**config.mk**
```make
export PLATFORM = asap7
export DESIGN_NAME = cmp_result_collector
export DESIGN_NICKNAME = d
export VERILOG_FILES = /design/src/rtl/cmp_result_collector.sv
export SDC_FILE = /design/constraint.sdc
export NUM_CORES = 1
export LEC_CHECK = 0
export ABC_AREA = 1
export BUFFER_PORTS_ARGS = -buffer_cell BUFx3_ASAP7_75t_R
export CAP_MARGIN = 20
export CORE_MARGIN = 1
export CORE_UTILIZATION = 55
export CORNER = BC
export DETAILED_ROUTE_END_ITERATION = 12
export GPL_ROUTABILITY_DRIVEN = 0
export MAX_ROUTING_LAYER = M5
export PLACE_DENSITY_LB_ADDON = 0.25
export SLEW_MARGIN = 0
export SYNTH_ARGS = -nofsm -noshare
export SYNTH_HDL_FRONTEND = slang
export SYNTH_SLANG_ARGS = --single-unit
```
**constraint.sdc**
```tcl
# times in ps, capacitances in fF
create_clock -name clk -period 210 [get_ports clk]
set_input_delay 10.5 -clock clk [delete_from_list [all_inputs] [get_ports clk]]
set_output_delay 10.5 -clock clk [all_outputs]
set_load 0.5 [all_outputs]
```
**src/rtl/cmp_result_collector.sv**
```systemverilog
// Collector for the pipelined 4-bit magnitude comparator: tags flags with their issue,
// checks one-hot encoding, keeps saturating statistics and serves snapshots via req/ack.
module cmp_result_collector #(
    parameter int unsigned LATENCY = 2,
    parameter int unsigned CNT_W   = 16
) (
    input  logic             clk,
    input  logic             rst_n,
    input  logic             issue_valid,
    input  logic             A_greater,
    input  logic             A_equal,
    input  logic             A_less,
    input  logic             clear,
    output logic             result_valid,
    output logic [1:0]       result_code,
    output logic             onehot_err,
    input  logic             snap_req,
    output logic             snap_valid,
    input  logic             snap_ack,
    output logic [CNT_W-1:0] snap_gt,
    output logic [CNT_W-1:0] snap_eq,
    output logic [CNT_W-1:0] snap_lt,
    output logic [CNT_W-1:0] snap_err,
    output logic [CNT_W-1:0] snap_total
);

    typedef enum logic {S_IDLE, S_HOLD} snap_state_e;

    logic [LATENCY-1:0] vpipe_q, vpipe_d;
    logic               sample;
    logic [1:0]         code;
    logic               malformed;

    logic [CNT_W-1:0] gt_q, gt_d, eq_q, eq_d, lt_q, lt_d, err_q, err_d, total_q, total_d;
    logic             oh_q, oh_d;
    logic             rv_q, rv_d;
    logic [1:0]       rc_q, rc_d;

    snap_state_e      state_q, state_d;
    logic [CNT_W-1:0] sgt_q, sgt_d, seq_q, seq_d, slt_q, slt_d, serr_q, serr_d, stot_q, stot_d;

    function automatic logic [CNT_W-1:0] sat_inc(input logic [CNT_W-1:0] v);
        return (v == '1) ? v : v + CNT_W'(1);
    endfunction

    always_comb begin
        vpipe_d    = vpipe_q;
        vpipe_d[0] = issue_valid;
        for (int unsigned i = 1; i < LATENCY; i++) begin
            vpipe_d[i] = vpipe_q[i-1];
        end
    end

    assign sample = vpipe_q[LATENCY-1];

    always_comb begin
        code      = 2'b00;
        malformed = 1'b1;
        case ({A_greater, A_equal, A_less})
            3'b100:  begin code = 2'b01; malformed = 1'b0; end
            3'b010:  begin code = 2'b10; malformed = 1'b0; end
            3'b001:  begin code = 2'b11; malformed = 1'b0; end
            default: ;
        endcase
    end

    // clear wins over a same-cycle sample; the result pulse is still emitted
    always_comb begin
        gt_d    = gt_q;
        eq_d    = eq_q;
        lt_d    = lt_q;
        err_d   = err_q;
        total_d = total_q;
        oh_d    = oh_q;
        rv_d    = sample;
        rc_d    = sample ? code : 2'b00;
        if (clear) begin
            gt_d    = '0;
            eq_d    = '0;
            lt_d    = '0;
            err_d   = '0;
            total_d = '0;
            oh_d    = 1'b0;
        end else if (sample) begin
            total_d = sat_inc(total_q);
            case (code)
                2'b01:   gt_d = sat_inc(gt_q);
                2'b10:   eq_d = sat_inc(eq_q);
                2'b11:   lt_d = sat_inc(lt_q);
                default: begin
                    err_d = sat_inc(err_q);
                    oh_d  = malformed;
                end
            endcase
        end
    end

    always_comb begin
        state_d = state_q;
        sgt_d   = sgt_q;
        seq_d   = seq_q;
        slt_d   = slt_q;
        serr_d  = serr_q;
        stot_d  = stot_q;
        case (state_q)
            S_IDLE: if (snap_req) begin
                state_d = S_HOLD;
                sgt_d   = gt_q;
                seq_d   = eq_q;
                slt_d   = lt_q;
                serr_d  = err_q;
                stot_d  = total_q;
            end
            S_HOLD: if (snap_ack) state_d = S_IDLE;
            default: state_d = S_IDLE;
        endcase
    end

    always_ff @(posedge clk or negedge rst_n) begin
        if (!rst_n) begin
            vpipe_q <= '0;
            gt_q    <= '0;
            eq_q    <= '0;
            lt_q    <= '0;
            err_q   <= '0;
            total_q <= '0;
            oh_q    <= 1'b0;
            rv_q    <= 1'b0;
            rc_q    <= 2'b00;
            state_q <= S_IDLE;
            sgt_q   <= '0;
            seq_q   <= '0;
            slt_q   <= '0;
            serr_q  <= '0;
            stot_q  <= '0;
        end else begin
            vpipe_q <= vpipe_d;
            gt_q    <= gt_d;
            eq_q    <= eq_d;
            lt_q    <= lt_d;
            err_q   <= err_d;
            total_q <= total_d;
            oh_q    <= oh_d;
            rv_q    <= rv_d;
            rc_q    <= rc_d;
            state_q <= state_d;
            sgt_q   <= sgt_d;
            seq_q   <= seq_d;
            slt_q   <= slt_d;
            serr_q  <= serr_d;
            stot_q  <= stot_d;
        end
    end

    assign result_valid = rv_q;
    assign result_code  = rc_q;
    assign onehot_err   = oh_q;
    assign snap_valid   = (state_q == S_HOLD);
    assign snap_gt      = sgt_q;
    assign snap_eq      = seq_q;
    assign snap_lt      = slt_q;
    assign snap_err     = serr_q;
    assign snap_total   = stot_q;

endmodule
```
Word-level counts from Yosys, hierarchy flattened. Cells that the tools add are included.

Logic and storage cells: 79. Register bits after elaboration: 167. Output and inout bits: 85. Bits of input ports: 9.

Eq/ne operators: 17. Reduce and logical (&&, ||, !) cells: 13. Bitwise gates (word level): 1. Add/subtract/negate cells: 5. Mux-type cells: 28.

Operators with widths (count): $mux 16 (19); $add 16x1->16 const B (5); $eq 16x16->1 const B (5); $reduce_and 3->1 (4); $ne 2x2->1 const B (5); $reduce_bool 2->1 (4); $mux 1 (6); $pmux 2 s3 (1); $reduce_and 2->1 (3); $reduce_or 3->1 (2); $eq 2x2->1 const B (2); $eq 3x1->1 const B (1); $eq 3x2->1 const B (1); $eq 3x3->1 const B (1); $eq 2x1->1 const B (1); $mux 2 (1); $ne 2x1->1 const B (1); $pmux 1 s2 (1); $not 1->1 (1).

Longest topological paths before layout. Gate-level depths: netlist (run 1).

Depth after elaboration: 7. Gate-level depth with buffers: 10.

Least setup slack after synthesis (run 1). Ideal clock, no wire load.

Path type: register -> register. From: reg total_q[0]. To: reg total_q[12]. Library setup time: 15.1 ps. Arrival time: 194.7 ps. Period minus slack after synthesis: 209.7 ps. Cell stages (with the launch flop): 9. Path buffers: 2. Setup slack: 0.3 ps. Path through: DFFASRHQNx1 NOR2x2 NAND2x2 NOR2x2 NAND3x2 OAI21x1 BUFx6f BUFx12f OAI21x1.

Cells in the longest elaborated chain, start to end: 4. Elaborated cells between the ends (all ways): 7. Classes of those cells: add/sub: 1; eq/ne: 2; mux: 3; reduce/logical: 1.

Ends and longest elaborated chain: start: declaration (line 34) `logic [CNT_W-1:0] gt_q, gt_d, eq_q, eq_d, lt_q, lt_d, err_q, err_d, total_q, total_d;`; start signal: assignment (line 142) `total_q <= total_d;`; $add 16x1->16 (line 43) `return (v == '1) ? v : v + CNT_W'(1);`; $mux 16 (line 43); $mux 16 (line 84) `end else if (sample) begin`; $mux 16 (line 77) `if (clear) begin`.

Parallel ways exist; a longest one is shown, timed or not. The select of a mux whose other input is x is not followed. A chain may end at the register's enable or synchronous reset.

Final worst setup path (run 1).
From: reg total_q[5]. To: reg total_q[8].

Same word-level chain as after synthesis.

==> results.md, run 1 <==
* **total clock buffers created by CTS** 17
* **number of failing setup endpoints in the final timing report** 0
* **vias in the first global route** 8439
* **wire length per cell after detailed routing** 1.62 um
* **largest voltage drop on the vdd net** 5.76 mV
* **Port Buf Inserts** 93
* **I/O pins** 94
* **most area-hungry cell type in the Yosys netlist** DFFASRHQNx1_ASAP7_75t_R
* **critical path cell sequence** NOR2x1, NAND2x1, NOR2x2, NAND3x2, OAI21x1, BUFx5, NAND2x1, OAI21x1
* **DP HPWL** 1.79 mm
* **Root Buffer Master** BUFx4_ASAP7_75t_R
* **sequential area share after synthesis** 46.3%
* **critical path start-end classification** reg2reg
* **leakage power total** 82.3 nW
* **clock latency at the later pin of the worst-skew pair** 64 ps
* **tightest slew margin relative to the limit** 56.5%
* **Logic pwr share** 18.2%
* **Crit path required time** 266 ps
* **Synth Instances** 1023
* **die span in y** 17.8 um
* **Internal Power** 1.43 mW
* **Die Area** 316 um^2
* **Sw Pwr** 767 uW
* **number of clock sinks seen by CTS** 167
* **relative contribution of the clock network to total power** 45.6%
* **initial core utilization** 55.6%
* **total routed wirelength** 2.39 mm
* **type of destination of the critical path** flip-flop
* **transition time at the pin with the least slew margin** 139 ps
* **relative contribution of sequential cells to total power** 36.2%
* **number of fillers in the final layout** 1373
* **area of the mapped netlist** 137 um^2
* **DRC Markers** 0
* **clk_skew** 5.37 ps
* **sw frac** 34.9%
* **router iterations before antenna repair** 4
* **proportion of layout cells with a drive suffix above 1** 21.4%
* **top area cells in the synthesized netlist** DFFASRHQNx1_ASAP7_75t_R 46%, NOR2x1_ASAP7_75t_R 10%, NAND2x1_ASAP7_75t_R 9.0%
* **peak clock frequency supported by timing** 4.90 GHz
* **Clock Tree Buf Depth** 2
* **max incr delay on CP** 47 ps
* **synthesized area divided by synthesized cell count** 0.134 um^2
* **maxcap violations** 0
* **most common cell after layout, fill and taps aside** INVx1_ASAP7_75t_R
* **part of the cycle the worst path needs** 97.2%
* **Final WS setup** 5.80 ps
* **leading cell types in the layout, fill and taps excluded** 192 x INVx1_ASAP7_75t_R, 167 x DFFASRHQNx1_ASAP7_75t_R, 167 x TIEHIx1_ASAP7_75t_R
* **die width** 17.8 um
* **Post-Place Setup Slack** 2.67 ps
* **clock tree from TritonCTS** done
* **number of H-tree branching levels** 4
* **Finished Core Util** 66.8%
* **Detailed Route Iter0 Violations** 127
* **clock slew at the register clock pins of the worst setup and hold paths** 15 ps
* **Yosys Warn Count** 1
* **Worst path top cell family by delay** simple AND/OR/NAND/NOR gates
* **CP Launch Type** flip-flop
* **Antenna Violating Nets Remaining** 0
* **Floorplan Core Area** 246 um^2
* **result of the run** completed
* **vias per inst** 6.15
* **maximum number of pins on one net before global-route repair** 40
* **clock period minus final worst setup slack** 204 ps
* **combined global-route utilization of all metal layers** 12.3%
* **Cell Rows** 58
* **total number of vias** 9060
* **worst-case register-to-register setup slack** 6 ps
* **fraction of post-synthesis cell area in the top cell type by area** 46.3%
* **GR Overflow Total** 0
* **number of antenna cells inserted** 0
* **Hold Path Class** in2async
* **Seq cells post-synth** 167
* **maximum fanout count along the critical path** 16
* **slowest stage cell on the critical path** DFFASRHQNx1_ASAP7_75t_R
* **count of distinct cell types in the synthesized netlist** 28
* **post-synthesis to final-layout area growth** 20.1%
* **final-report max-slew violation count** 0
* **Buf+Inv Stages, Crit Path** 1
* **power density over the cells** 13400 mW/mm^2
* **worst endpoint data arrival time** 260 ps
* **first-pass GRT wire length** 3.99 mm
* **number of nets in the finished design** 1353
* **Hold Violations, Final** 0
==> power by group through the flow <==
stage                     sequential (mW)  clock, mW  combinational, mW
after floorplan                     0.816          0              0.274
after global placement              0.814          0              0.386
after detailed placement            0.815          0              0.389
after CTS                           0.797       1.01              0.402
after global routing                0.798       1.04              0.423
final                               0.797       1.00              0.401
==> kinds of logic after synthesis <==
logic type      after synthesis  synth area share, %
compound gates              220                 16.5
xor+xnor                     19                 2.23
buf+inv                     232                 8.73
flops                       167                 46.3
other cells                   1               0.0320
simple gates                384                 26.2
==> Yosys cell counts (all sizes together) <==
cell type	count
INV	196
DFFASRHQN	167
NOR2	167
NAND2	149
AO21	92
OAI21	67
AOI21	38
BUF	36
AND2	23
OA21	23
XOR2	19
AND3	16
NAND3	9
NOR3	6
AND4	5
OR4	5
OR3	2
OR2	1
OR5	1
TIEHI	1
==> metal layers <==
metal | GRT usage (%) | wire [um] | vias up
M7 | - | 0 | -
M6 | - | 0 | 0
M5 | 2.60 | 69 | 0
M4 | 1.67 | 156 | 70
M3 | 19.5 | 1210 | 383
M2 | 22.4 | 955 | 5011
M1 | - | - | 3596
==> worst paths after layout <==
| path | end | depth (start not counted) | startpoint |
|---|---|---|---|
| min in group clk | onehot_err$_DFFE_PN0P_ | 6 | A_greater |
| max in group asynchronous | snap_eq[9]$_DFFE_PN0P_ | 5 | rst_n |
| min reg2reg | vpipe_q[1]$_DFF_PN0_ | 1 | vpipe_q[0]$_DFF_PN0_ |
| max | total_q[8]$_DFFE_PN0P_ | 8 | total_q[5]$_DFFE_PN0P_ |
| min | lt_q[2]$_DFFE_PN0P_ | 5 | rst_n |
| max reg2reg | total_q[8]$_DFFE_PN0P_ | 8 | total_q[5]$_DFFE_PN0P_ |
==> registers in the layout, indices dropped and copies added, names as in the netlist <==
register / cells
eq_q: 16
err_q: 16
gt_q: 16
lt_q: 16
snap_eq: 16
snap_err: 16
snap_gt: 16
snap_lt: 16
snap_total: 16
total_q: 16
result_code: 2
vpipe_q: 2
onehot_err: 1
result_valid: 1
snap_valid: 1
==> tightest hold or removal path: cells and delay by family <==
| family | cells | cell delay (ps) |
|---|---|---|
| buffers and inverters | 5 | 75 |
==> repair_timing <==
item,in CTS,in global routing
hold endpoints to repair,78,0
gates resized for setup,1,3
hold buffers,25,0
setup endpoints to repair,6,20
setup buffers,0,1
==> metrics by stage <==
| step | setup TNS, ps | hold slack, ps | power, mW | instance area, um^2 | std cells |
|---|---|---|---|---|---|
| 2_1_floorplan | 0 | -6.40 | 1.09 | 144 | 1189 |
| 3_3_place_gp | 0 | 10.8 | 1.20 | 157 | 1415 |
| 3_5_place_dp | 0 | 10.8 | 1.20 | 157 | 1415 |
| 4_1_cts | 0 | 0.533 | 2.21 | 164 | 1471 |
| 5_1_grt | -0.00863 | 1.59 | 2.26 | 164 | 1472 |
| 6_report | 0 | 1.81 | 2.20 | 164 | 1472 |
==> area by class of cell <==
class                      instances  area (um^2)  share of cell area, %
tap                              116         3.38                   2.06
inverter                         196         8.63                   5.25
timing repair buffer             172         15.1                   9.18
tie                              167         7.30                   4.45
clock inverter                    13         1.39                  0.843
multi-input combinational        623         61.7                   37.5
clock buffer                      18         3.54                   2.16
sequential                       167         63.3                   38.5
No activity file was read; power rests on OpenSTA's default activity.
==> inputs of run 2 (changes only) <==
--- a/config.mk
+++ b/config.mk
@@ -9,7 +9,7 @@
 export BUFFER_PORTS_ARGS = -buffer_cell BUFx3_ASAP7_75t_R
 export CAP_MARGIN = 20
 export CORE_MARGIN = 1
-export CORE_UTILIZATION = 55
+export CORE_UTILIZATION = 48
 export CORNER = BC
 export DETAILED_ROUTE_END_ITERATION = 12
 export GPL_ROUTABILITY_DRIVEN = 0
==> run 2 against run 1 <==
Cell count up 1.6%. Flip-flop and latch count unchanged. First-iteration DRC count up 40%. Clock-buffer cell count up 1. Non-clock buffer count up 15. Worst setup slack worse by 2.0 ps. Total power up 1.0%. Die area up 13%. Critical endpoint is now total_q[12]$_DFFE_PN0P_. Largest power group unchanged. Highest routed layer unchanged.
==> results.md, run 2 (synthesis results as in run 1) <==
* **Cell Rows** 62, +6.9%
* **total number of vias** 8993, -0.74%
* **Port Buf Inserts** 93, unchanged
* **Hold Worst Slack** 3.56 ps, +1.75 ps
* **GR Overflow Total** 0, unchanged
* **transition time at the pin with the least slew margin** 91.6 ps, -47.5 ps
* **Cell Count Post-Placement** 1428, +0.92%
* **clk_skew** 5.83 ps, +0.461 ps
* **Worst path top cell family by delay** simple AND/OR/NAND/NOR gates
* **total length of routed M4 wires** 143 um, -8.3%
* **maxcap violations** 0, unchanged
* **number of clock sinks seen by CTS** 167, unchanged
* **Hold Path Depth** 6
* **vias per inst** 6.02, -2.3%
* **total clock buffers created by CTS** 17, unchanged
* **most common cell after layout, fill and taps aside** INVx1_ASAP7_75t_R
* **worst reg2reg endpoint** total_q[12]$_DFFE_PN0P_
* **Clock Tree Buf Depth** 2, unchanged
* **power density over the cells** 13400 mW/mm^2, about the same
* **M2 routed wirelength after detailed routing** 1.01 mm, +5.3%
* **worst endpoint data arrival time** 253 ps, -7 ps
* **peak clock frequency supported by timing** 4.85 GHz, -0.99%
* **setup repair after global routing missed its margin** yes
* **critical path cell sequence** NOR2x1, NAND2x1, NOR2x2, NAND3x2, OAI21x1, BUFx6f, NAND2x1, OAI21x1
* **number of nets in the finished design** 1368, +1.1%
* **DP HPWL** 1.79 mm, -0.33%
* **number of antenna cells inserted** 0, unchanged
* **initial core utilization** 48.5%, -7.1 points
* **leakage power total** 83.9 nW, +1.9%
* **Routed M3 length** 1.23 mm, +2.4%
* **tightest slew margin relative to the limit** 71.4%, +15 points
* **CP Launch Type** flip-flop
* **proportion of layout cells with a drive suffix above 1** 22.2%, +0.79 points
* **number of fillers in the final layout** 1583, +15%
* **clock period minus final worst setup slack** 206 ps, +2.05 ps
* **slowest stage cell on the critical path** DFFASRHQNx1_ASAP7_75t_R
* **maximum fanout count along the critical path** 18, +2
* **clock latency at the later pin of the worst-skew pair** 67 ps, +2 ps
* **Antenna Violating Nets Remaining** 0, unchanged
* **die span in y** 18.9 um, +6.3%
* **Detailed Route Iter0 Violations** 178, +40%
* **max incr delay on CP** 51 ps, +3 ps
* **worst-case register-to-register setup slack** 4 ps, -2 ps
* **part of the cycle the worst path needs** 98.2%, +0.98 points
* **Root Buffer Master** BUFx4_ASAP7_75t_R
* **Crit path required time** 257 ps, -9 ps
* **final-report max-slew violation count** 0, unchanged
* **launch instance of the worst min-delay path** A_greater
* **clock tree from TritonCTS** done
* **type of destination of the critical path** flip-flop
* **Hold Violations, Final** 0, unchanged
* **Die Area** 357 um^2, +13%
* **Hold Path Class** in2reg
* **Placed Instance Area** 158 um^2, +0.43%
* **DRC Markers** 0, unchanged
* **maximum number of pins on one net before global-route repair** 37, -7.5%
* **final non-filler cell area** 166 um^2, +0.94%
* **I/O pins** 94, unchanged
* **combined global-route utilization of all metal layers** 11.2%, -1.1 points
* **number of failing setup endpoints in the final timing report** 0, unchanged
* **router iterations before antenna repair** 4, unchanged
* **number of H-tree branching levels** 4, unchanged
* **die width** 18.9 um, +6.3%
* **first-pass GRT wire length** 4.04 mm, +1.1%
* **worst reg2reg startpoint** total_q[5]$_DFFE_PN0P_
* **total routed wirelength** 2.43 mm, +1.8%
* **post-synthesis to final-layout area growth** 21.2%
* **number of cell instances on the worst register-to-register path** 8, unchanged
* **non-filler cells in the finished layout** 1495, +1.6%
* **Buf+Inv Stages, Crit Path** 1, unchanged
* **Hold EP** onehot_err$_DFFE_PN0P_
* **Post-Place Setup Slack** -0.876 ps, -3.54 ps
* **largest voltage drop on the vdd net** 5.38 mV, -6.6%
* **wire length per cell after detailed routing** 1.62 um, +0.24%
* **vias in the first global route** 8414, -0.30%
* **final total power** 2.22 mW, +1.0%
* **critical path start-end classification** reg2reg
* **clock slew at the register clock pins of the worst setup and hold paths** 13 ps, -2 ps
* **Final WS setup** 3.75 ps, -2.05 ps
* **result of the run** completed
* **Floorplan Core Area** 282 um^2, +15%
* **leading cell types in the layout, fill and taps excluded** 192 x INVx1_ASAP7_75t_R, 167 x DFFASRHQNx1_ASAP7_75t_R, 167 x TIEHIx1_ASAP7_75t_R
run 2: cell type report:
cell class / count / area [um^2] / area share [%]
inverter: 196 / 8.63 / 5.20
clock inverter: 12 / 1.33 / 0.800
tie: 167 / 7.30 / 4.40
timing repair buffer: 187 / 16.4 / 9.88
clock buffer: 19 / 3.67 / 2.22
tap: 124 / 3.62 / 2.18
sequential: 167 / 63.3 / 38.2
multi-input combinational: 623 / 61.6 / 37.1
run 2: worst min-delay path, delay by kind of cell:
| family | cells | cell delay, ps |
|---|---|---|
| simple gates | 2 | 18 |
| buf+inv | 2 | 23 |
| compound gates | 2 | 28 |
run 2: timing repair:
item	4_1_cts	5_1_grt
pin swaps	0	2
endpoints found under the hold margin	200	0
hold buffers	30	0
endpoints found under the setup margin	9	20
setup buffers	0	6
resized for setup	3	2
run 2: metrics by stage:
step / util, % / TNS [ps]
after floorplan: - / 0
after global placement: 56.0 / 0
after detailed placement: 56.0 / -2.83
after CTS: 58.6 / 0
after global routing: 58.8 / -5.80
final: 58.8 / 0
run 2: how the worst max path moves through the flow:
stage	end	startpoint	cells past startpoint
final	total_q[12]$_DFFE_PN0P_	total_q[5]$_DFFE_PN0P_	8
after global placement	total_q[10]$_DFFE_PN0P_	total_q[5]$_DFFE_PN0P_	8
after CTS	total_q[12]$_DFFE_PN0P_	total_q[5]$_DFFE_PN0P_	8
after floorplan	total_q[12]$_DFFE_PN0P_	total_q[0]$_DFFE_PN0P_	8
after global routing	total_q[13]$_DFFE_PN0P_	total_q[5]$_DFFE_PN0P_	8
after detailed placement	total_q[12]$_DFFE_PN0P_	total_q[5]$_DFFE_PN0P_	8
run 2: report_power, final:
group	switching (mW)	internal, mW
Sequential	0.0320	0.765
Combinational	0.243	0.161
Clock	0.493	0.527
Total	0.769	1.45
run 2: layer usage:
metal  global-route usage, %  part of all wire [%]  vias up
M6                         -                     0        0
M1                         -                     -     3627
M7                         -                     0        -
M2                      20.5                    41     4965
M5                      1.72                   1.8        0
M4                      1.96                   5.9       57
M3                      17.7                    51      344
==> inputs of run 3 (changes only) <==
--- a/config.mk
+++ b/config.mk
@@ -5,10 +5,8 @@
 export SDC_FILE = /design/constraint.sdc
 export NUM_CORES = 1
 export LEC_CHECK = 0
-export ABC_AREA = 1
 export BUFFER_PORTS_ARGS = -buffer_cell BUFx3_ASAP7_75t_R
 export CAP_MARGIN = 20
-export CORE_MARGIN = 1
 export CORE_UTILIZATION = 48
 export CORNER = BC
 export DETAILED_ROUTE_END_ITERATION = 12
==> run 3 against run 2 <==
Non-clock buffer count up 19. First-iteration DRC count up 72%. Synthesized area down 12%. Critical path type unchanged. Largest cell class unchanged. Largest power group is now sequential cells.
==> results.md, run 3 <==
* **adder and majority gate portion of the synthesized area** 0%, unchanged
* **dominant combinational cell family by area after synthesis** simple AND/OR/NAND/NOR gates
* **area of the mapped netlist** 121 um^2, -12%
* **compound-cell area share of the yosys netlist** 14.4%, -2.2 points
* **GRT busiest layer** M2
* **clock period minus final worst setup slack** 206 ps, +0.0141 ps
* **synthesized-area fraction occupied by xor and xnor cells** 3.19%, +0.97 points
* **clock latency at the later pin of the worst-skew pair** 63 ps, -4 ps
* **DP HPWL** 1.64 mm, -8.2%
* **relative contribution of the clock network to total power** 37.4%, -8.5 points
* **wire length per cell after detailed routing** 1.77 um, +9.2%
* **most common cell after layout, fill and taps aside** BUFx3_ASAP7_75t_R
* **synthesized area divided by synthesized cell count** 0.150 um^2, +12%
* **critical path start-end classification** reg2reg
* **part of the cycle the worst path needs** 98.2%, about the same
* **Async SR Flop Fraction** 100%, unchanged
* **GR Overflow Total** 0, unchanged
* **total routed wirelength** 2.27 mm, -6.4%
* **Antenna Violating Nets Remaining** 0, unchanged
* **Clock Tree Buf Depth** 2, unchanged
* **combined global-route utilization of all metal layers** 11.7%, +0.47 points
* **Routed M3 length** 1.15 mm, -7.0%
* **initial core utilization** 48.8%, +0.28 points
* **number of failing setup endpoints in the final timing report** 0, unchanged
* **commonest cells in the netlist** 167 x DFFASRHQNx1_ASAP7_75t_R, 122 x INVx1_ASAP7_75t_R, 84 x AND3x1_ASAP7_75t_R, 67 x AOI21x1_ASAP7_75t_R, 46 x NAND2x1_ASAP7_75t_R
* **Hold Worst Slack** 1.46 ps, -2.10 ps
* **max incr delay on CP** 43 ps, -8 ps
* **type of destination of the critical path** flip-flop
* **power density over the cells** 19000 mW/mm^2, +42%
* **Placed Instance Area** 144 um^2, -8.9%
* **Detailed Route Iter0 Violations** 306, +72%
* **clock tree from TritonCTS** done
* **Cell Rows** 58, -6.5%
* **vias in the first global route** 7833, -6.9%
* **Crit path required time** 258 ps, +2 ps
* **router iterations before antenna repair** 4, unchanged
* **maxcap violations** 0, unchanged
* **Synth Instances** 806, -21%
* **transition time at the pin with the least slew margin** 209 ps, +117 ps
* **sequential area share after synthesis** 52.5%, +6.3 points
* **Yosys Warn Count** 1, unchanged
* **largest voltage drop on the vdd net** 6.39 mV, +19%
* **total length of routed M4 wires** 195 um, +36%
* **Hold Violations, Final** 0, unchanged
* **leakage power total** 75.9 nW, -9.5%
* **setup repair after global routing missed its margin** yes
* **Hold Path Depth** 4, -2
* **maximum fanout count along the critical path** 4, -14
* **Root Buffer Master** BUFx4_ASAP7_75t_R
* **die span in y** 17.8 um, -5.5%
* **Die Area** 318 um^2, -11%
* **M2 routed wirelength after detailed routing** 869 um, -14%
* **slowest stage cell on the critical path** DFFASRHQNx1_ASAP7_75t_R
* **critical path cell sequence** OR5x1, OR5x1, OR4x1, XOR2x2, AND2x4
* **Hold Path Class** in2reg
* **relative contribution of sequential cells to total power** 39.5%, +3.6 points
* **fraction of post-synthesis cell area in the top cell type by area** 52.5%, +6.3 points
* **number of nets in the finished design** 1164, -15%
* **DRC Markers** 0, unchanged
* **top area cells in the synthesized netlist** DFFASRHQNx1_ASAP7_75t_R 53%, AOI21x1_ASAP7_75t_R 6.5%, AND3x1_ASAP7_75t_R 6.1%
* **total number of vias** 8561, -4.8%
* **Port Buf Inserts** 93, unchanged
* **final-report max-slew violation count** 0, unchanged
* **leading cell types in the layout, fill and taps excluded** 171 x BUFx3_ASAP7_75t_R, 167 x DFFASRHQNx1_ASAP7_75t_R, 167 x TIEHIx1_ASAP7_75t_R
* **M2 capacity usage during global routing** 21.8%, +1.3 points
* **number of clock sinks seen by CTS** 167, unchanged
* **Seq cells post-synth** 167, unchanged
* **peak clock frequency supported by timing** 4.85 GHz, about the same
* **count of distinct cell types in the synthesized netlist** 29, +3.6%
* **Sw Pwr** 866 uW, +13%
* **Floorplan Core Area** 247 um^2, -12%
* **result of the run** completed
* **first-pass GRT wire length** 3.81 mm, -5.6%
* **top_reg_cell synth** DFFASRHQNx1_ASAP7_75t_R
* **CP Launch Type** flip-flop
* **simple-gate area share of the yosys netlist** 22.9%, -3.3 points
* **proportion of layout cells with a drive suffix above 1** 29.8%, +7.7 points
* **final non-filler cell area** 151 um^2, -8.7%
* **clk_skew** 3.95 ps, -1.88 ps
* **post-synthesis to final-layout area growth** 25.6%
* **total clock buffers created by CTS** 17, unchanged
* **most common cell type on the critical path** OR5x1_ASAP7_75t_R
* **I/O pins** 94, unchanged
* **number of H-tree branching levels** 4, unchanged
* **number of antenna cells inserted** 0, unchanged
* **maximum number of pins on one net before global-route repair** 82, +120%
* **tightest slew margin relative to the limit** 34.7%, -37 points
* **Internal Power** 2.01 mW, +39%
* **clock slew at the register clock pins of the worst setup and hold paths** 12 ps, about the same
* **most area-hungry cell type in the Yosys netlist** DFFASRHQNx1_ASAP7_75t_R
* **sw frac** 30.1%, -4.5 points
* **M3 Use GR** 18.0%, +0.29 points
* **number of cell instances on the worst register-to-register path** 5, -3
* **Logic pwr share** 23.1%, +4.9 points
* **count leader, synth** DFFASRHQNx1_ASAP7_75t_R
* **global routing M4 resource utilization** 2.14%, +0.18 points
* **vias per inst** 6.68, +11%
* **die width** 17.8 um, -5.5%
* **worst endpoint data arrival time** 254 ps, +2 ps
[run 3: cell types whose count changed in the layout (fill, tap and decap cells not counted), sizes merged, moves of 24 or more]
cell | previous run | this run
NOR2 | 167 | 22
NAND2 | 149 | 46
INV | 207 | 128
AO21 | 92 | 19
AND3 | 16 | 85
OAI21 | 67 | 20
OR3 | 2 | 36
OR4 | 5 | 37
AOI21 | 38 | 67
BUF | 206 | 230
[run 3: path summary, 6_finish.rpt]
kind	startpoint	endpoint	slack, ps
max in group asynchronous	rst_n	snap_lt[1]$_DFFE_PN0P_	132
min reg2reg	vpipe_q[0]$_DFF_PN0_	vpipe_q[1]$_DFF_PN0_	33
max reg2reg	eq_q[4]$_DFFE_PN0P_	eq_q[13]$_DFFE_PN0P_	4
min	A_less	lt_q[3]$_DFFE_PN0P_	1
max	eq_q[4]$_DFFE_PN0P_	eq_q[13]$_DFFE_PN0P_	4
min in group asynchronous	rst_n	snap_total[5]$_DFFE_PN0P_	5
[run 3: final cells by class]
cell class | instances | area (um^2)
multi-input cells | 474 | 48.8
fillers | 1334 | 95.6
clock buffers | 24 | 4.67
repair buffers | 206 | 18.1
tie cells | 167 | 7.30
flip-flops and latches | 167 | 63.3
well taps | 116 | 3.38
clock inverters | 6 | 0.452
inverters | 122 | 5.34
[run 3: per-layer routing]
metal	up-vias	share of wire, %
M3	496	50
M2	4772	38
M1	3223	-
M5	0	2.6
M7	-	0
M6	0	0
M4	70	8.6
[run 3: repair_timing]
item	CTS	global route
cloned	0	0
resized for setup	1	7
hold buffers	26	1
setup buffers	3	0
endpoints found under the hold margin	199	5
pin swaps	5	2
setup endpoints to repair	8	9
[run 3: worst max-delay path, delay by kind of cell, from the launching register on]
| family | cells | cell delay [ps] |
|---|---|---|
| flops | 1 | 43 |
| xor+xnor | 1 | 28 |
| simple gates | 4 | 121 |
[run 3: power groups by stage]
| stage | clock network (mW) | registers (mW) | logic, mW |
|---|---|---|---|
| floorplan | 0 | 1.15 | 0.377 |
| detailed placement | 0 | 1.16 | 0.660 |
| finish | 1.08 | 1.14 | 0.666 |
| CTS | 1.08 | 1.14 | 0.673 |
| global placement | 0 | 1.16 | 0.655 |
| global route | 1.11 | 1.15 | 0.707 |
[run 3: per-stage QoR]
| stage | worst slack, ps | total power [mW] | std cells | TNS (ps) | utilization, % |
|---|---|---|---|---|---|
| detailed placement | -12.0 | 1.82 | 1222 | -29.6 | 58.3 |
| global placement | -10.6 | 1.81 | 1222 | -23.9 | 58.3 |
| CTS | 0.693 | 2.89 | 1281 | 0 | 61.2 |
| finish | 3.74 | 2.88 | 1282 | 0 | 61.3 |
| floorplan | -17.1 | 1.53 | 972 | -48.7 | - |
| global route | -0.183 | 2.97 | 1282 | -0.193 | 61.3 |
[run 3: logic make-up after synthesis]
logic type             Yosys count
AO/OA/AOI/OAI                  155
XOR/XNOR                        24
buffers and inverters          164
flip-flops                     167
other                            1
AND/OR/NAND/NOR                295
